Note: the PDK is modified. The flow below ran on IHP SG13G2 with a modified .lib file, in which the cells' delays, pin capacitances and power were randomly rescaled. The results are therefore not those of the original IHP SG13G2. The other PDK files (.lef, .gds, wire RC) are unchanged.

===== src/rtl/vga_timing_gen.sv =====
// vga_timing_gen: 640x480 raster counters, blanking, strobes,
// delayed active-low hs/vs and a 16-bit completed-frame counter.
// Ports: vga_clk, Reset (sync, high) -> DrawX, DrawY, blank,
//        hs, vs, line_start, frame_start, frame_count.
module vga_timing_gen #(
    parameter int H_VISIBLE  = 640,
    parameter int H_FRONT    = 16,
    parameter int H_SYNC     = 96,
    parameter int H_BACK     = 48,
    parameter int V_VISIBLE  = 480,
    parameter int V_FRONT    = 10,
    parameter int V_SYNC     = 2,
    parameter int V_BACK     = 33,
    parameter int SYNC_DELAY = 1
) (
    input  logic        vga_clk,
    input  logic        Reset,
    output logic [9:0]  DrawX,
    output logic [9:0]  DrawY,
    output logic        blank,
    output logic        hs,
    output logic        vs,
    output logic        line_start,
    output logic        frame_start,
    output logic [15:0] frame_count
);

    localparam int H_TOTAL = H_VISIBLE + H_FRONT + H_SYNC + H_BACK;
    localparam int V_TOTAL = V_VISIBLE + V_FRONT + V_SYNC + V_BACK;

    if (H_TOTAL > 1024 || V_TOTAL > 1024 || H_TOTAL < 1 || V_TOTAL < 1) begin : g_bad_total
        $error("vga_timing_gen: H_TOTAL/V_TOTAL must be 1..1024");
    end
    if (SYNC_DELAY < 0 || SYNC_DELAY > 4) begin : g_bad_delay
        $error("vga_timing_gen: SYNC_DELAY must be 0..4");
    end

    localparam logic [9:0]  H_LAST   = 10'(H_TOTAL - 1);
    localparam logic [9:0]  V_LAST   = 10'(V_TOTAL - 1);
    // Thresholds kept 11 bits wide so a value of 1024 does not alias to 0.
    localparam logic [10:0] H_VIS    = 11'(H_VISIBLE);
    localparam logic [10:0] V_VIS    = 11'(V_VISIBLE);
    localparam logic [10:0] HS_START = 11'(H_VISIBLE + H_FRONT);
    localparam logic [10:0] HS_STOP  = 11'(H_VISIBLE + H_FRONT + H_SYNC);
    localparam logic [10:0] VS_START = 11'(V_VISIBLE + V_FRONT);
    localparam logic [10:0] VS_STOP  = 11'(V_VISIBLE + V_FRONT + V_SYNC);

    logic       h_wrap;
    logic       v_wrap;
    logic [9:0] hc_n;
    logic [9:0] vc_n;
    logic       hs_raw;
    logic       vs_raw;

    always_comb begin
        h_wrap = (DrawX == H_LAST);
        v_wrap = h_wrap && (DrawY == V_LAST);
        hc_n   = h_wrap ? 10'd0 : DrawX + 10'd1;
        if (v_wrap)
            vc_n = 10'd0;
        else if (h_wrap)
            vc_n = DrawY + 10'd1;
        else
            vc_n = DrawY;
        hs_raw = !(({1'b0, DrawX} >= HS_START) && ({1'b0, DrawX} < HS_STOP));
        vs_raw = !(({1'b0, DrawY} >= VS_START) && ({1'b0, DrawY} < VS_STOP));
    end

    // Strobes and blank decode the next-state counters so they land
    // in the same cycle as the DrawX/DrawY value they describe.
    always_ff @(posedge vga_clk) begin
        if (Reset) begin
            DrawX       <= 10'd0;
            DrawY       <= 10'd0;
            blank       <= 1'b1;
            line_start  <= 1'b1;
            frame_start <= 1'b1;
            frame_count <= 16'd0;
        end else begin
            DrawX       <= hc_n;
            DrawY       <= vc_n;
            blank       <= ({1'b0, hc_n} < H_VIS) && ({1'b0, vc_n} < V_VIS);
            line_start  <= (hc_n == 10'd0);
            frame_start <= (hc_n == 10'd0) && (vc_n == 10'd0);
            if (v_wrap)
                frame_count <= frame_count + 16'd1;
        end
    end

    // Sync delay matches the renderers' registered RGB; reset flushes
    // every stage to the idle level so no stale pulse survives.
    if (SYNC_DELAY == 0) begin : g_nodelay
        assign hs = hs_raw;
        assign vs = vs_raw;
    end else begin : g_delay
        logic [SYNC_DELAY-1:0] hs_pipe;
        logic [SYNC_DELAY-1:0] vs_pipe;

        always_ff @(posedge vga_clk) begin
            if (Reset) begin
                hs_pipe <= '1;
                vs_pipe <= '1;
            end else begin
                hs_pipe[0] <= hs_raw;
                vs_pipe[0] <= vs_raw;
                for (int i = 1; i < SYNC_DELAY; i++) begin
                    hs_pipe[i] <= hs_pipe[i-1];
                    vs_pipe[i] <= vs_pipe[i-1];
                end
            end
        end

        assign hs = hs_pipe[SYNC_DELAY-1];
        assign vs = vs_pipe[SYNC_DELAY-1];
    end

endmodule


===== config.mk =====
export PLATFORM = ihp-sg13g2
export DESIGN_NAME = vga_timing_gen
export DESIGN_NICKNAME = d
export VERILOG_FILES = /design/src/rtl/vga_timing_gen.sv
export SDC_FILE = /design/constraint.sdc
export NUM_CORES = 1
export LEC_CHECK = 0
export BUFFER_PORTS_ARGS = -buffer_cell sg13g2_buf_2
export CORE_MARGIN = 25
export CORE_UTILIZATION = 33
export CTS_CLUSTER_DIAMETER = 80
export DETAILED_ROUTE_END_ITERATION = 10
export GPL_ROUTABILITY_DRIVEN = 0
export GPL_TIMING_DRIVEN = 0
export LIB_FILES = /design/modified/sg13g2_stdcell_typ_1p20V_25C.lib
export PLACE_DENSITY = 0.52
export SLEW_MARGIN = 20
export SYNTH_ARGS = -nofsm -noshare
export SYNTH_HDL_FRONTEND = slang
export SYNTH_SLANG_ARGS = --single-unit

===== constraint.sdc =====
create_clock -name vga_clk -period 0.95 [get_ports vga_clk]
set_input_delay 0.095 -clock vga_clk [delete_from_list [all_inputs] [get_ports vga_clk]]
set_output_delay 0.095 -clock vga_clk [all_outputs]
set_load 0.02 [all_outputs]

===== ihp-sg13g2_excerpts/config.mk =====
# Excerpt of ihp-sg13g2/config.mk
# The design's config.mk overrides what is set with ?=.
export DONT_USE_CELLS += \
sg13g2_lgcp_1 \
sg13g2_sighold \
sg13g2_slgcp_1 \
sg13g2_dfrbp_2
export IO_PLACER_V ?= Metal2
export IO_PLACER_H ?= Metal3
export CORE_MARGIN ?= 17.5
export PLACE_DENSITY ?= 0.65
export MIN_ROUTING_LAYER    ?= Metal2
export MAX_ROUTING_LAYER    ?= Metal5

===== ihp-sg13g2_excerpts/tech.lef =====
# Excerpt of ihp-sg13g2/lef/sg13g2_tech.lef
LAYER Metal2
  TYPE ROUTING ;
  DIRECTION VERTICAL ;
  PITCH 0.48 ;
  WIDTH 0.20 ;
END Metal2
LAYER Metal3
  TYPE ROUTING ;
  DIRECTION HORIZONTAL ;
  PITCH 0.42 ;
  WIDTH 0.20 ;
END Metal3
LAYER Metal4
  TYPE ROUTING ;
  DIRECTION VERTICAL ;
  PITCH 0.48 ;
  WIDTH 0.20 ;
END Metal4
LAYER Metal5
  TYPE ROUTING ;
  DIRECTION HORIZONTAL ;
  PITCH 0.42 ;
  WIDTH 0.20 ;
END Metal5
# Excerpt of ihp-sg13g2/lef/sg13g2_stdcell.lef
SITE CoreSite
  CLASS CORE ;
  SIZE 0.48 BY 3.78 ;
END CoreSite

===== ihp-sg13g2_excerpts/setRC.tcl =====
# Excerpt of ihp-sg13g2/setRC.tcl
# kohm/um and pF/um, for estimates until the routed wires are extracted.
set_layer_rc -layer Metal2 -resistance 2.53519E-03 -capacitance 1.69121E-04
set_layer_rc -layer Metal3 -resistance 1.54329E-03 -capacitance 1.82832E-04
set_layer_rc -layer Metal4 -resistance 6.31424E-04 -capacitance 1.66454E-04
set_layer_rc -layer Metal5 -resistance 6.84051E-04 -capacitance 8.57431E-05
set_wire_rc -signal -resistance 2.07259E-03 -capacitance 1.73072E-04
set_wire_rc -clock -resistance 2.48603E-03 -capacitance 1.44812E-04

===== ihp-sg13g2_excerpts/modified/cells.lib =====
/* modified .lib: these are not the original PDK's values */
/* An excerpt, not the whole library; the values are the modified ones that the flow read. It holds,
   for a selection of cell families, the type with the most total area after synthesis (run 1). It
   also covers part of the worst setup path after synthesis (run 1). Delay tables are given for some
   arcs of that path, cut to the rows and columns near its slews and loads. Where several tables fit
   an arc's edges, the slowest sets its delay; tables that set no delay on this path are left out.
   The other tables are samples, cut to their first index points. Other cells, attributes and tables
   are omitted. */
/* /design/modified/sg13g2_stdcell_typ_1p20V_25C.lib (modified) */
library (sg13g2_stdcell_typ_1p20V_25C) {
  delay_model : table_lookup;
  capacitive_load_unit (1,pf);
  leakage_power_unit : "1pW";
  time_unit : "1ns";
  voltage_unit : "1V";
  nom_voltage : 1.2;
  power_lut_template (POWER_7x7ds1) {
    variable_1 : input_transition_time;
    variable_2 : total_output_net_capacitance;
  }
  lu_table_template (TIMING_DELAY_7x7ds1) {
    variable_1 : input_net_transition;
    variable_2 : total_output_net_capacitance;
  }
  power_lut_template (passive_POWER_7x1ds1) {
    variable_1 : input_transition_time;
  }
  cell (sg13g2_a21oi_1) {
    area : 9.072;
    cell_leakage_power : 104.174;
    pin (Y) {
      direction : "output";
      function : "!((A1*A2)+B1)";
      timing () {
        related_pin : "A1";
        timing_sense : negative_unate;
        timing_type : combinational;
        cell_rise (TIMING_DELAY_7x7ds1) {
          index_1 ("0.0186, 0.0966");
          index_2 ("0.001, 0.0234, 0.039");
          values ( \
            "0.0290843, 0.110796, 0.166616", \
            "0.0450416, 0.13092, 0.187004" \
          );
        }
      }
    }
    pin (A1) {
      direction : "input";
      capacitance : 0.00304406;
    }
    pin (A2) {
      direction : "input";
      capacitance : 0.00307998;
    }
    pin (B1) {
      direction : "input";
      capacitance : 0.00290707;
    }
  }
  cell (sg13g2_and4_1) {
    area : 14.5152;
    cell_leakage_power : 103.298;
    pin (X) {
      direction : "output";
      function : "(A*B*C*D)";
      timing () {
        related_pin : "B";
        timing_sense : positive_unate;
        timing_type : combinational;
        cell_rise (TIMING_DELAY_7x7ds1) {
          index_1 ("0.0186, 0.0966");
          index_2 ("0.001, 0.0234");
          values ( \
            "0.0931356, 0.153882", \
            "0.114644, 0.175598" \
          );
        }
      }
    }
    pin (A) {
      direction : "input";
      capacitance : 0.00213279;
    }
    pin (B) {
      direction : "input";
      capacitance : 0.00224621;
    }
    pin (C) {
      direction : "input";
      capacitance : 0.00224207;
    }
    pin (D) {
      direction : "input";
      capacitance : 0.00224924;
    }
  }
  cell (sg13g2_buf_1) {
    area : 7.2576;
    cell_leakage_power : 65.087;
    pin (X) {
      direction : "output";
      function : "A";
    }
    pin (A) {
      direction : "input";
      capacitance : 0.00190125;
    }
  }
  cell (sg13g2_buf_2) {
    area : 9.072;
    pin (X) {
      direction : "output";
      function : "A";
      timing () {
        related_pin : "A";
        timing_sense : positive_unate;
        timing_type : combinational;
        cell_rise (TIMING_DELAY_7x7ds1) {
          index_1 ("0.0186, 0.0966");
          index_2 ("0.001, 0.0468");
          values ( \
            "0.0302769, 0.0681491", \
            "0.0504945, 0.0889504" \
          );
        }
      }
    }
    pin (A) {
      direction : "input";
      capacitance : 0.00220018;
    }
  }
  cell (sg13g2_dfrbpq_1) {
    area : 48.9888;
    cell_leakage_power : 347.151;
    pin (Q) {
      direction : "output";
      function : "IQ";
      timing () {
        related_pin : "CLK";
        timing_sense : non_unate;
        timing_type : rising_edge;
        cell_rise (TIMING_DELAY_7x7ds1) {
          index_1 ("0.0186, 0.0966, 0.174");
          index_2 ("0.039, 0.0648");
          values ( \
            "0.140382, 0.178473", \
            "0.160661, 0.198562", \
            "0.174196, 0.212091" \
          );
        }
      }
    }
    pin (CLK) {
      direction : "input";
      capacitance : 0.00304665;
      internal_power () {
        rise_power (passive_POWER_7x1ds1) {
          index_1 ("0.0186, 0.0966");
          values ( \
            "0.0203261, 0.0196153" \
          );
        }
      }
    }
    pin (D) {
      direction : "input";
      capacitance : 0.00156158;
    }
    pin (RESET_B) {
      direction : "input";
      capacitance : 0.00559533;
    }
    ff (IQ,IQN) {
      clear : "RESET_B'";
      clocked_on : "CLK";
      next_state : "D";
    }
  }
  cell (sg13g2_inv_1) {
    area : 5.4432;
    cell_leakage_power : 53.5527;
    pin (Y) {
      direction : "output";
      function : "!(A)";
      timing () {
        related_pin : "A";
        timing_sense : negative_unate;
        timing_type : combinational;
        cell_rise (TIMING_DELAY_7x7ds1) {
          index_1 ("0.0186, 0.0966");
          index_2 ("0.001, 0.0234");
          values ( \
            "0.0191252, 0.0789541", \
            "0.0370451, 0.118462" \
          );
        }
      }
    }
    pin (A) {
      direction : "input";
      capacitance : 0.00283878;
    }
  }
  cell (sg13g2_mux2_1) {
    area : 18.144;
    cell_leakage_power : 224.168;
    pin (X) {
      direction : "output";
      function : "(!S*A0)+(S*A1)";
      timing () {
        related_pin : "S";
        timing_sense : negative_unate;
        timing_type : combinational;
        when : "(A0 * !A1)";
        cell_fall (TIMING_DELAY_7x7ds1) {
          index_1 ("0.0186, 0.0966");
          index_2 ("0.001, 0.0234");
          values ( \
            "0.0803921, 0.118717", \
            "0.0997554, 0.138038" \
          );
        }
      }
    }
    pin (A0) {
      direction : "input";
      capacitance : 0.00241908;
    }
    pin (A1) {
      direction : "input";
      capacitance : 0.00250961;
    }
    pin (S) {
      direction : "input";
      capacitance : 0.00439377;
    }
  }
  cell (sg13g2_nand4_1) {
    area : 10.8864;
    cell_leakage_power : 82.4146;
    pin (Y) {
      direction : "output";
      function : "!(A*B*C*D)";
      timing () {
        related_pin : "A";
        timing_sense : negative_unate;
        timing_type : combinational;
        cell_rise (TIMING_DELAY_7x7ds1) {
          index_1 ("0.0186, 0.0966");
          index_2 ("0.001, 0.0234, 0.039");
          values ( \
            "0.018533, 0.0617116, 0.0911125", \
            "0.0357172, 0.0911186, 0.121407" \
          );
        }
      }
    }
    pin (A) {
      direction : "input";
      capacitance : 0.00341653;
    }
    pin (B) {
      direction : "input";
      capacitance : 0.0035823;
    }
    pin (C) {
      direction : "input";
      capacitance : 0.00360459;
    }
    pin (D) {
      direction : "input";
      capacitance : 0.00356921;
    }
  }
  cell (sg13g2_nor2_1) {
    area : 7.2576;
    cell_leakage_power : 48.0956;
    pin (Y) {
      direction : "output";
      function : "!(A+B)";
      timing () {
        related_pin : "A";
        timing_sense : negative_unate;
        timing_type : combinational;
        cell_rise (TIMING_DELAY_7x7ds1) {
          index_1 ("0.0186, 0.0966");
          index_2 ("0.001, 0.0234, 0.039");
          values ( \
            "0.0381726, 0.157354, 0.239053", \
            "0.0597056, 0.185676, 0.26765" \
          );
        }
      }
      internal_power () {
        related_pin : "B";
        rise_power (POWER_7x7ds1) {
          index_1 ("0.0186, 0.0966, 0.174");
          index_2 ("0.001, 0.0234");
          values ( \
            "0.00330643, 0.00392486", \
            "0.00318295, 0.00354993", \
            "0.00341104, 0.00351719" \
          );
        }
      }
    }
    pin (A) {
      direction : "input";
      capacitance : 0.0026758;
    }
    pin (B) {
      direction : "input";
      capacitance : 0.00256877;
    }
  }
  cell (sg13g2_o21ai_1) {
    area : 9.072;
    cell_leakage_power : 92.4472;
    pin (Y) {
      direction : "output";
      function : "!((A1+A2)*B1)";
      timing () {
        related_pin : "A1";
        timing_sense : negative_unate;
        timing_type : combinational;
        cell_rise (TIMING_DELAY_7x7ds1) {
          index_1 ("0.0186, 0.0966, 0.174");
          index_2 ("0.001, 0.0234, 0.039");
          values ( \
            "0.0554784, 0.18561, 0.274717", \
            "0.0791391, 0.212507, 0.301848", \
            "0.0945237, 0.235525, 0.325193" \
          );
        }
      }
    }
    pin (A1) {
      direction : "input";
      capacitance : 0.00407958;
    }
    pin (A2) {
      direction : "input";
      capacitance : 0.00404213;
    }
    pin (B1) {
      direction : "input";
      capacitance : 0.00388365;
    }
  }
  cell (sg13g2_or3_1) {
    area : 12.7008;
    cell_leakage_power : 78.0307;
    pin (X) {
      direction : "output";
      function : "(A+B+C)";
      timing () {
        related_pin : "A";
        timing_sense : positive_unate;
        timing_type : combinational;
        cell_rise (TIMING_DELAY_7x7ds1) {
          index_1 ("0.0186, 0.0966, 0.174");
          index_2 ("0.001, 0.0234, 0.039");
          values ( \
            "0.0522907, 0.10708, 0.142485", \
            "0.085408, 0.140516, 0.175889", \
            "0.107924, 0.163916, 0.199258" \
          );
        }
      }
    }
    pin (A) {
      direction : "input";
      capacitance : 0.00238669;
    }
    pin (B) {
      direction : "input";
      capacitance : 0.00232542;
    }
    pin (C) {
      direction : "input";
      capacitance : 0.00221083;
    }
  }
  cell (sg13g2_tiehi) {
    area : 7.2576;
    cell_leakage_power : 70.26;
    pin (L_HI) {
      direction : "output";
      function : "1";
    }
  }
  cell (sg13g2_xnor2_1) {
    area : 14.5152;
    cell_leakage_power : 163.604;
    pin (Y) {
      direction : "output";
      function : "!(A^B)";
      timing () {
        related_pin : "A";
        timing_sense : non_unate;
        timing_type : combinational;
        cell_rise (TIMING_DELAY_7x7ds1) {
          index_1 ("0.0186, 0.0966, 0.174");
          index_2 ("0.001, 0.0234, 0.039");
          values ( \
            "0.042429, 0.145404, 0.215551", \
            "0.0639115, 0.170495, 0.240926", \
            "0.0772568, 0.192166, 0.263206" \
          );
        }
      }
      internal_power () {
        related_pin : "B";
        rise_power (POWER_7x7ds1) {
          index_1 ("0.0186, 0.0966, 0.174");
          index_2 ("0.001, 0.0234, 0.039");
          values ( \
            "0.00827285, 0.00823846, 0.00805078", \
            "0.00792217, 0.00808612, 0.00804628", \
            "0.00792797, 0.00810062, 0.00804343" \
          );
        }
      }
    }
    pin (A) {
      direction : "input";
      capacitance : 0.0062964;
    }
    pin (B) {
      direction : "input";
      capacitance : 0.00569891;
    }
  }
}

(results with the modified .lib)
# The excerpt's cells in the synthesized netlist (run 1)
[synth_cell_usage]
columns = ["cell_type", "count", "area_um2"]
rows = [
  ["dfrbpq_1", 41, 2008.5],
  ["nor2_1", 35, 254.0],
  ["xnor2_1", 13, 188.7],
  ["mux2_1", 8, 145.2],
  ["nand4_1", 11, 119.8],
  ["and4_1", 8, 116.1],
  ["a21oi_1", 8, 72.6],
  ["buf_1", 10, 72.6],
  ["o21ai_1", 8, 72.6],
  ["inv_1", 11, 59.9],
  ["or3_1", 4, 50.8],
  ["buf_2", 4, 36.3],
  ["tiehi", 1, 7.3],
  ["other types (18)", 82, 909.0],
  ["all cells", 244, 4113.2],
]

# Worst setup path after synthesis (run 1), arc by arc
# No wires, ideal clock.
[synth_path_start]
path_kind = "register to register"
launch_clk_at_ns = 0.0000
[synth_path_arcs]
columns = ["cell_type", "pins", "edges", "in_slew_ns", "output_load_pF", "arc_delay_ns"]
rows = [
  ["dfrbpq_1", "CLK->Q", "rise->rise", 0.0000, 0.0391, 0.1357],
  ["and4_1", "B->X", "rise->rise", 0.0880, 0.0022, 0.1156],
  ["buf_2", "A->X", "rise->rise", 0.0268, 0.0178, 0.0463],
  ["and2_1", "B->X", "rise->rise", 0.0258, 0.0073, 0.0680],
  ["buf_8", "A->X", "rise->rise", 0.0322, 0.0260, 0.0390],
  ["and4_1", "B->X", "rise->rise", 0.0146, 0.0022, 0.0954],
  ["buf_2", "A->X", "rise->rise", 0.0262, 0.0264, 0.0533],
  ["and4_1", "D->X", "rise->rise", 0.0349, 0.0044, 0.1155],
  ["mux2_1", "S->X", "rise->fall", 0.0335, 0.0016, 0.0851],
]
[synth_capture]
arrival_ns = 0.7539
required_ns = 0.8879
setup_slack_ns = 0.1341

(results with the modified .lib)
==> flow_metrics.tcl, run 1 <==
set metrics [dict create \
    outcome "finished, final reports clean" \
    vdd_ir_drop_max_uv 12640 \
    coreArea_mm2 0.01215 \
    synth_common_cells "41 x dfrbpq_1, 35 x nor2_1, 13 x nand3_1, 13 x xnor2_1" \
    switching_share_pct 8.474 \
    synth_top_area_cell "dfrbpq_1" \
    clk_pin_slew_worst_paths_ns 0.02 \
    yosysMostFrequentCell "dfrbpq_1" \
    setup_viol 0 \
    netlist_instances 244 \
    critical_path_class "flip-flop to flip-flop" \
    arrival_ns 0.92 \
    seq_area_frac_synth_pct 48.83 \
    cp_common_cell "and4_1" \
    pwr-share-clk_pct 23.0 \
    finish.utilization_pct 41.86 \
    fin_nets 348 \
    cts_tree "built" \
    routed_wl_mm 8.020 \
    dp_cells 333 \
    syn_area_per_cell_um2 16.86 \
    worstPathRequired_ns 0.99 \
    cts_buffers 9 \
    netSwitchingPower_w 0.0004850 \
    cp_max_fo 8 \
    grt_use_metal4_pct 0 \
    drc_errors 0 \
    metal3_usage_pct 6.715 \
    critPathMaxStageDelay_ns 0.14 \
    grt_usage_pct 4.357 \
    critPathTopFamily "simple AND/OR/NAND/NOR gates" \
    pin_count 43 \
    maxSlewHeadroom_pct 88.71 \
    rsz0062_at_grt "no" \
    instances_no_fill 351 \
    fp-row-count 29 \
    fin_skew_ns 0.002208 \
    antenna_found_initial 0 \
    htree_levels 3 \
    ys_warn_count 1 \
    antennaDiodeCount 0 \
    period_share_pct 92.35 \
    nFillCells 779 \
    die_width_um 161.6 \
    hold_buffers 0 \
    seqPwrFrac_pct 75.3 \
    fin_ws_ns 0.07268 \
    slew_viol_final 0 \
    start_util_pct 33.84 \
    hold_ws_ns 0.1673 \
    clock_latency_ns 0.11 \
    vias 1883 \
    grt_pass1_wl_mm 12.73 \
    worst_setup_path_start_kind "flip-flop" \
    comb_power_share_pct 1.6 \
    max_cap_violations 0 \
    syn-cell-area_mm2 0.004113 \
    die_area_mm2 0.02613 \
    layout-drive-gt1-share_pct 21.08 \
    ys.flop_type "dfrbpq_1" \
    cp.buffers_inverters 3 \
    antenna_left 0 \
    use_metal2_pct 11.23 \
    leakagePower_nw 523.2 \
    area_growth_syn_to_layout_pct 23.69 \
    hold_violations 0 \
    die_h_um 161.6 \
    cts-root-buf "buf_4" \
    drv_fanout 0 \
    yosys.area.top_type_share_pct 48.83 \
    timing.fmax_ghz 1.140 \
    pre_cts_ws_ns -0.02189 \
    synth.area.top_cells "dfrbpq_1 49%, nor2_1 6.2%, xnor2_1 4.6%, mux2_1 3.5%, xor2_1 3.2%" \
    min_path_cells 1 \
    first_pass_iters 4 \
    max-clock-path-buffers 2 \
    ys_ff_latch 41 \
    path_depth 8 \
    power_density_mw_per_mm2 1125 \
    dp_hpwl_mm 6.263 \
    first_global_vias 1974 \
    grt.busiest_layer "Metal2" \
    grt_max_degree 9 \
    io_buffers 41 \
    yosysUniqueCellTypes 31 \
    via_per_inst 5.365 \
    drt-initial-drc-count 86 \
    p_int_w 0.005238 \
    clock-sinks 41 \
    path_cells "and4_1 -> buf_2 -> and4_1 -> buf_8 -> buf_2 -> and4_1 -> mux2_1 -> a221oi_1" \
    finalCriticalPeriod_ns 0.8773 \
    grt.overflow.total 0 \
    avgRoutedWirePerCell_um 22.85 \
    worst_setup_path_end_kind "flip-flop" \
    slowest_stage "and4_1" \
    min_path_type "flip-flop to flip-flop" \
    r2r_cells 8 \
    max_slew.worst_pin.slew_ns 0.2831 \
    num_tap_cells 0 \
]
per-stage QoR:
step	area [µm²]	setup TNS [ns]	power, W
after floorplan	4404	0	0.004398
after CTS	5073	0	0.005769
after global placement	4776	0	0.004426
after global routing	5088	0	0.005856
after detailed placement	4834	-0.04659	0.004434
final	5088	0	0.005724
final timing paths:
| path | startpoint | end | slack (ns) |
|---|---|---|---|
| worst max-delay path | DrawX[1] | blank | 0.07 |
| worst min-delay path | DrawX[0] | DrawX[0] | 0.17 |
| worst max register to register | DrawX[1] | blank | 0.07 |
| worst min register to register | DrawX[0] | DrawX[0] | 0.17 |
area by class of cell:
| class | instances | area [µm²] | share of cell area, % |
|---|---|---|---|
| multi-input cells | 174 | 1867 | 36.70 |
| repair buffers | 51 | 450.0 | 8.844 |
| tie cells | 41 | 297.6 | 5.849 |
| inverters | 11 | 59.88 | 1.177 |
| clock buffers | 16 | 232.2 | 4.565 |
| flip-flops and latches | 41 | 2010 | 39.52 |
| plain buffers | 17 | 170.6 | 3.352 |
power groups by stage:
stage | Combinational, W | Sequential (W) | Clock [W]
finish | 0.0000937 | 0.00431 | 0.00132
detailed placement | 0.0000942 | 0.00434 | 0
global placement | 0.0000867 | 0.00434 | 0
CTS | 0.0000945 | 0.00431 | 0.00137
global route | 0.000108 | 0.00431 | 0.00144
floorplan | 0.0000523 | 0.00435 | 0
layer usage:
| layer | wire, µm | share of wire, % |
|---|---|---|
| Metal2 | 4394 | 55 |
| Metal3 | 3472 | 43 |
| Metal4 | 152 | 1.9 |
| Metal5 | 0 | 0 |
registers in the layout (all words and copies together) (netlist names):
register,cells
frame_start,1
hs,1
line_start,1
blank,1
vs,1
DrawX,10
frame_count,16
DrawY,10
kinds of logic (layout without fill, tap and decap cells):
kind of cell              after synthesis  in the layout  share of synthesized area (%)
AOI/OAI and AO/OA                      23             23                          5.734
muxes                                   8              8                          3.529
buffers and inverters                  28             95                          5.602
other                                   1             41                         0.1764
xor gates and xnor gates               22             22                          7.764
DFF                                    41             41                          48.83
and+or+nand+nor                       121            121                          28.36
placed cells by master, fill, tap and decap left out:
master / count
and2_1: 9
buf_2: 48
nor4_1: 4
or3_1: 4
nor4_2: 1
a21o_1: 4
buf_1: 17
inv_1: 11
nand4_1: 11
nor3_1: 9
or2_1: 2
a221oi_1: 2
a21oi_1: 8
buf_4: 17
a22oi_1: 1
nor2b_2: 1
and4_1: 8
tiehi: 41
nor2_1: 35
nor2b_1: 6
xnor2_1: 13
dfrbpq_1: 40
xor2_1: 9
nand3b_1: 3
nand3_1: 13
nand2_1: 9
buf_8: 2
o21ai_1: 8
dfrbpq_2: 1
mux2_1: 8
nor3_2: 4
and3_1: 2
worst register-to-register path, stage by stage (launching register included):
cell and delay (ns):
dfrbpq_1 0.13, and4_1 0.11, buf_2 0.05, and4_1 0.12
buf_8 0.04, buf_2 0.06, and4_1 0.14, mux2_1 0.10
a221oi_1 0.05
timing repair:
action	4_1_cts	5_1_grt
pin swaps	1	2
setup buffers	1	1
gates resized for setup	0	3
endpoints found under the setup margin	4	6
No activity file was read; power rests on OpenSTA's default activity.
==> run 2: changes to the inputs <==
- ABC_AREA: unset -> 1
- SETUP_SLACK_MARGIN: unset -> 0.3
- SLEW_MARGIN: 20 -> 15
(results with the modified .lib)
==> flow_metrics.tcl, run 2 <==
set metrics [dict create \
    arrival_ns 1.04 \
    synth_xor_area_share_pct 1.500 \
    syn_area_per_cell_um2 14.95 \
    worst_setup_path_start_kind "flip-flop" \
    dp_hpwl_mm 5.999 \
    min_path_type "input port to flip-flop" \
    area_growth_syn_to_layout_pct 53.98 \
    first_pass_iters 4 \
    min_path_cells 2 \
    antennaDiodeCount 0 \
    synthMuxAreaShare_pct 0 \
    path_depth 16 \
    grt_max_degree 9 \
    reg.largest.list "frame_count x16, DrawX x10, DrawY x10" \
    pin_count 43 \
    io_buffers 41 \
    num_tap_cells 0 \
    netSwitchingPower_w 0.0005052 \
    setup_viol 3 \
    path_cells "inv_4 -> nand3_1 -> buf_1 -> nand2b_1 -> nor2_2 -> buf_2 -> nand2b_1 -> buf_4 -> buf_2 -> nor3_2 -> nand4_1 -> nor2b_2 -> buf_2 -> buf_1 -> buf_2 -> nor3_2" \
    syn-cell-area_mm2 0.003872 \
    antenna_left 0 \
    finalCriticalPeriod_ns 0.9900 \
    synth-simple-area-share_pct 38.05 \
    ys_ff_latch 41 \
    cts_tree "built" \
    cp_max_fo 3 \
    violations "negative setup slack" \
    fin_skew_ns 0.002009 \
    final_cell_mix "81 x buf_2, 76 x buf_1, 41 x tiehi" \
    largest_reg_flops 16 \
    seq_area_frac_synth_pct 51.87 \
    clk_pin_slew_worst_paths_ns 0.02 \
    start_util_pct 34.02 \
    critPathMaxStageDelay_ns 0.10 \
    max_cap_violations 0 \
    hold_buffers 0 \
    r2r_cells 16 \
    rsz0062_at_grt "yes" \
    max-clock-path-buffers 2 \
    layout-drive-gt1-share_pct 39.66 \
    clock_latency_ns 0.11 \
    layout_commonest_cell "buf_2" \
    vdd_ir_drop_max_uv 8142 \
    pwr-share-clk_pct 23.4 \
    grt_usage_pct 5.065 \
    regToRegStartpoint "DrawX[7]" \
    die_h_um 158.3 \
    min_from "Reset" \
    timing.fmax_ghz 1.010 \
    antenna_found_initial 0 \
    cts_buffers 9 \
    critical_path_class "flip-flop to flip-flop" \
    coreArea_mm2 0.01138 \
    power_density_mw_per_mm2 963.5 \
    ys.flop_type "dfrbpq_1" \
    regMostFlops "frame_count" \
    vias 2311 \
    via_per_inst 4.928 \
    fin_nets 466 \
    clock-sinks 41 \
    htree_levels 3 \
    instances_no_fill 469 \
    p_int_w 0.005239 \
    avgRoutedWirePerCell_um 19.72 \
    drt-initial-drc-count 129 \
    synth-compound-area-share_pct 3.092 \
    fin_ws_ns -0.04003 \
    seqPwrFrac_pct 75.0 \
    grt.overflow.total 0 \
    worstPathRequired_ns 1.00 \
    dp_cells 344 \
    r2r_slack_ns -0.04 \
    comb_power_share_pct 1.6 \
    fp-row-count 28 \
    yosysUniqueCellTypes 25 \
    drc_errors 0 \
    yosysMostFrequentCell "dfrbpq_1" \
    grt_pass1_wl_mm 13.93 \
    yosys.area.top_type_share_pct 51.87 \
    max_slew.worst_pin.slew_ns 0.1570 \
    period_share_pct 104.2 \
    netlist_instances 259 \
    r2r_end "frame_count[11]" \
    synth_comb_area_leader "simple AND/OR/NAND/NOR gates" \
    routed_wl_mm 9.248 \
    switching_share_pct 8.795 \
    synth.area.top_cells "dfrbpq_1 52%, nand2_1 6.9%, nor2_1 6.6%, nand3_1 5.6%, nor3_1 5.2%" \
    hold_violations 0 \
    synth_common_cells "41 x dfrbpq_1, 37 x nand2_1, 35 x nor2_1" \
    cts-root-buf "buf_4" \
    min_to "DrawY[9]" \
    synth_top_area_cell "dfrbpq_1" \
    cp_common_cell "buf_2" \
    slowest_stage "dfrbpq_2" \
    finalInstanceArea_mm2 0.005962 \
    worst_setup_path_end_kind "flip-flop" \
    ys_warn_count 1 \
    hold_ws_ns 0.1058 \
    outcome "finished, violations left" \
    slew_viol_final 0 \
    die_area_mm2 0.02507 \
    power_w 0.005745 \
    critPathTopFamily "simple AND/OR/NAND/NOR gates" \
    die_width_um 158.3 \
    leakagePower_nw 393.3 \
    maxSlewHeadroom_pct 93.74 \
    postPlaceCellArea_mm2 0.004610 \
    cp.buffers_inverters 8 \
    first_global_vias 2212 \
    drv_fanout 0 \
]
## run 2: changes by cell type in the layout (fill, tap and decap cells not counted), moves of 10 or more
cell,change
buf_2,+33
nor2_2,+21
nor3_2,+12
nand2_1,+14
dfrbpq_2,+12
nand2_2,+15
xnor2_1,-10
dfrbpq_1,-12
buf_1,+59
nor2_1,-15
nand3_1,+11
## run 2: final cells by class
class | instances | area [µm²]
plain buffers | 7 | 61.69
tie cells | 41 | 297.6
multi-input cells | 183 | 1874
inverters | 27 | 172.4
repair buffers | 154 | 1292
fillers | 707 | 5418
clock buffers | 16 | 232.2
flip-flops and latches | 41 | 2032
## run 2: worst reg2reg max path, stage delays in order (launching register included)
cell      delay (ns)
dfrbpq_2        0.10
inv_4           0.02
nand3_1         0.06
buf_1           0.04
nand2b_1        0.07
nor2_2          0.08
buf_2           0.05
nand2b_1        0.05
buf_4           0.04
buf_2           0.04
nor3_2          0.10
nand4_1         0.08
nor2b_2         0.07
buf_2           0.05
buf_1           0.03
buf_2           0.03
nor3_2          0.02
## run 2: through the flow
stage / setup slack, ns / util, % / TNS [ns]
detailed placement: -0.1356 / 40.51 / -0.7850
global route: -0.1057 / 52.39 / -0.8810
finish: -0.04003 / 52.39 / -0.07042
global placement: -0.1268 / 40.26 / -0.8074
CTS: 0.02923 / 48.37 / 0
floorplan: 0.04011 / - / 0
## run 2: what timing repair did
| action | 4_1_cts | 5_1_grt |
|---|---|---|
| resized for setup | 34 | 54 |
| pin swaps | 37 | 40 |
| hold endpoints to repair | 0 | 0 |
| endpoints found under the setup margin | 29 | 31 |
| setup buffers | 74 | 35 |
## run 2: cell families after synthesis
kind of cell	count (synthesis)
xor gates and xnor gates	4
other	1
AOI/OAI and AO/OA	13
buffers and inverters	34
and+or+nand+nor	166
DFF	41
## run 2: routing by layer
| metal | global-route usage, % | vias up | part of all wire [%] | wire length [µm] |
|---|---|---|---|---|
| Metal1 | - | 1265 | - | - |
| Metal2 | 13.04 | 1016 | 56 | 5202 |
| Metal3 | 7.823 | 30 | 42 | 3878 |
| Metal4 | 0 | 0 | 1.8 | 167 |
| Metal5 | 0 | - | 0 | 0 |
## run 2: worst max path at each step
stage / start / endpoint
finish: DrawX[7] / frame_count[11]
global route: DrawX[2] / frame_count[11]
CTS: DrawX[7] / frame_count[11]
detailed placement: DrawX[2] / blank
global placement: DrawX[0] / frame_start
floorplan: DrawX[2] / frame_start
## run 2: power groups by stage
| stage | Clock, W | Sequential [W] | Combinational [W] |
|---|---|---|---|
| 2_1_floorplan | 0 | 0.00434 | 0.0000413 |
| 3_3_place_gp | 0 | 0.00434 | 0.0000724 |
| 3_5_place_dp | 0 | 0.00434 | 0.0000767 |
| 4_1_cts | 0.00138 | 0.00431 | 0.0000778 |
| 5_1_grt | 0.00146 | 0.00430 | 0.000105 |
| 6_report | 0.00134 | 0.00431 | 0.0000925 |
==> run 3: changes to the inputs <==
- CTS_CLUSTER_SIZE: unset -> 8
- GPL_TIMING_DRIVEN: 0 -> unset
- clock period: 0.95 -> 1.13 ns (I/O delays scaled with it)
(results with the modified .lib)
==> flow_metrics.tcl, run 3 (synthesis results as in run 2) <==
set metrics [dict create \
    outcome "finished, final reports clean" \
    drv_fanout 0 \
    r2r_cells 14 \
    r2r_slack_ns 0.16 \
    avgRoutedWirePerCell_um 20.36 \
    worst_setup_path_end_kind "flip-flop" \
    num_tap_cells 0 \
    min_from "Reset" \
    dp_cells 344 \
    largest_reg_flops 16 \
    hold_violations 0 \
    critPathTopFamily "simple AND/OR/NAND/NOR gates" \
    pin_count 43 \
    timing.fmax_ghz 1.033 \
    layout_commonest_cell "buf_1" \
    die_area_mm2 0.02507 \
    worst_setup_path_start_kind "flip-flop" \
    grt.overflow.total 0 \
    dp_hpwl_mm 6.082 \
    final-seq-area_mm2 0.002025 \
    cts-root-buf "buf_4" \
    max_slew.worst_pin.slew_ns 0.1812 \
    clock_latency_ns 0.11 \
    grt_max_degree 9 \
    io_buffers 42 \
    antenna_left 0 \
    cp.buffers_inverters 5 \
    slew_viol_final 0 \
    path_depth 14 \
    cp_common_cell "buf_2" \
    vdd_ir_drop_max_uv 16860 \
    routed_wl_mm 8.814 \
    finalCriticalPeriod_ns 0.9680 \
    reg.largest.list "frame_count x16, DrawX x10, DrawY x10" \
    cts_tree "built" \
    regMostFlops "frame_count" \
    grt_usage_pct 4.940 \
    crit_start "DrawX[7]" \
    drt-initial-drc-count 125 \
    first_pass_iters 4 \
    area_growth_syn_to_layout_pct 42.64 \
    clock-sinks 41 \
    coreArea_mm2 0.01138 \
    comb_power_share_pct 1.6 \
    finalInstanceArea_mm2 0.005523 \
    period_share_pct 85.67 \
    vias 2183 \
    pwr-share-clk_pct 23.3 \
    critPathMaxStageDelay_ns 0.10 \
    fin_tns_setup_ns 0 \
    fin_skew_ns 0.002900 \
    layout-drive-gt1-share_pct 30.02 \
    htree_levels 3 \
    first_global_vias 2170 \
    fin_nets 430 \
    critical_path_class "flip-flop to flip-flop" \
    start_util_pct 34.02 \
    cts_buffers 9 \
    max_cap_violations 0 \
    via_per_inst 5.042 \
    fp-row-count 28 \
    seqPwrFrac_pct 75.1 \
    antennaDiodeCount 0 \
    switching_share_pct 8.599 \
    path_cells "inv_4 -> nand3_1 -> nand2b_1 -> nor2_2 -> buf_2 -> buf_8 -> nand2b_1 -> buf_2 -> nor3_2 -> nand4_1 -> nor2b_2 -> buf_2 -> nor2_2 -> nor3_2" \
    maxSlewHeadroom_pct 92.77 \
    grt_pass1_wl_mm 13.49 \
    crit_end "frame_count[12]" \
    postPlaceCellArea_mm2 0.004583 \
    r2r_end "frame_count[12]" \
    regToRegStartpoint "DrawX[7]" \
    rsz0062_at_grt "yes" \
    clk_pin_slew_worst_paths_ns 0.03 \
    final_cell_mix "65 x buf_1, 58 x buf_2, 41 x tiehi" \
    drc_errors 0 \
    worstPathRequired_ns 1.17 \
    min_path_type "input port to flip-flop" \
    max-clock-path-buffers 2 \
    instances_no_fill 433 \
    die_h_um 158.3 \
    netSwitchingPower_w 0.0004144 \
    die_width_um 158.3 \
    arrival_ns 1.01 \
    slowest_stage "dfrbpq_2" \
    antenna_found_initial 0 \
    p_int_w 0.004405 \
    nFillCells 727 \
    power_density_mw_per_mm2 872.6 \
    cp_max_fo 2 \
    leakagePower_nw 426.9 \
    setup_viol 0 \
    multi_input_area_mm2 0.001758 \
]
## run 3: cell count changes in the layout (fill, tap and decap cells not counted), sizes merged
cell	previous run	this run
buf	177	141
## run 3: per-stage QoR
| stage | hold WS [ns] | util [%] | total power (W) | setup WS [ns] |
|---|---|---|---|---|
| 2_1_floorplan | 0.1613 | - | 0.003686 | 0.2201 |
| 3_3_place_gp | 0.1496 | 40.27 | 0.003708 | 0.06887 |
| 3_5_place_dp | 0.1509 | 40.27 | 0.003708 | 0.07289 |
| 4_1_cts | 0.07447 | 46.48 | 0.004839 | 0.1888 |
| 5_1_grt | 0.07086 | 48.53 | 0.004935 | 0.08293 |
| 6_report | 0.08307 | 48.53 | 0.004819 | 0.1620 |
## run 3: power groups by stage
stage	Combinational (W)	Sequential (W)	Clock, W
after global placement	0.0000630	0.00364	0
final	0.0000783	0.00362	0.00112
after global routing	0.0000886	0.00362	0.00123
after CTS	0.0000667	0.00362	0.00115
after detailed placement	0.0000633	0.00364	0
after floorplan	0.0000347	0.00365	0
## run 3: cell type report
| type | count | share of cell area (%) |
|---|---|---|
| tie cells | 41 | 5.388 |
| flip-flops and latches | 41 | 36.66 |
| multi-input cells | 183 | 31.83 |
| repair buffers | 125 | 18.92 |
| clock buffers | 16 | 4.205 |
| inverters | 27 | 2.989 |
## run 3: worst min path at each step
stage / end / slack, ns / cells past startpoint
final: DrawX[7] / 0.08 / 2
after global routing: DrawX[7] / 0.07 / 2
after CTS: DrawX[7] / 0.07 / 2
after detailed placement: DrawX[0] / 0.15 / 1
after global placement: DrawX[0] / 0.15 / 1
after floorplan: DrawX[0] / 0.16 / 1
## run 3: repair_timing
action,4_1_cts,5_1_grt
setup endpoints to repair,19,25
resized for setup,16,26
setup buffers,55,18
pin swaps,16,24
hold buffers,0,0
## run 3: worst register-to-register path: stages (launching register included)
cell and delay, ns:
dfrbpq_2 0.10, inv_4 0.02, nand3_1 0.06, nand2b_1 0.08, nor2_2 0.07, buf_2 0.05, buf_8 0.03, nand2b_1 0.04
buf_2 0.05, nor3_2 0.08, nand4_1 0.10, nor2b_2 0.06, buf_2 0.04, nor2_2 0.02, nor3_2 0.09
## run 3: layer usage
metal   wire length, µm  part of all wire, %  vias up  GRT usage (%)
Metal4              282                  3.2        0        0.07431
Metal2             4836                   55      938          12.84
Metal5                0                    0        -              0
Metal1                -                    -     1190              -
Metal3             3695                   42       55          7.480
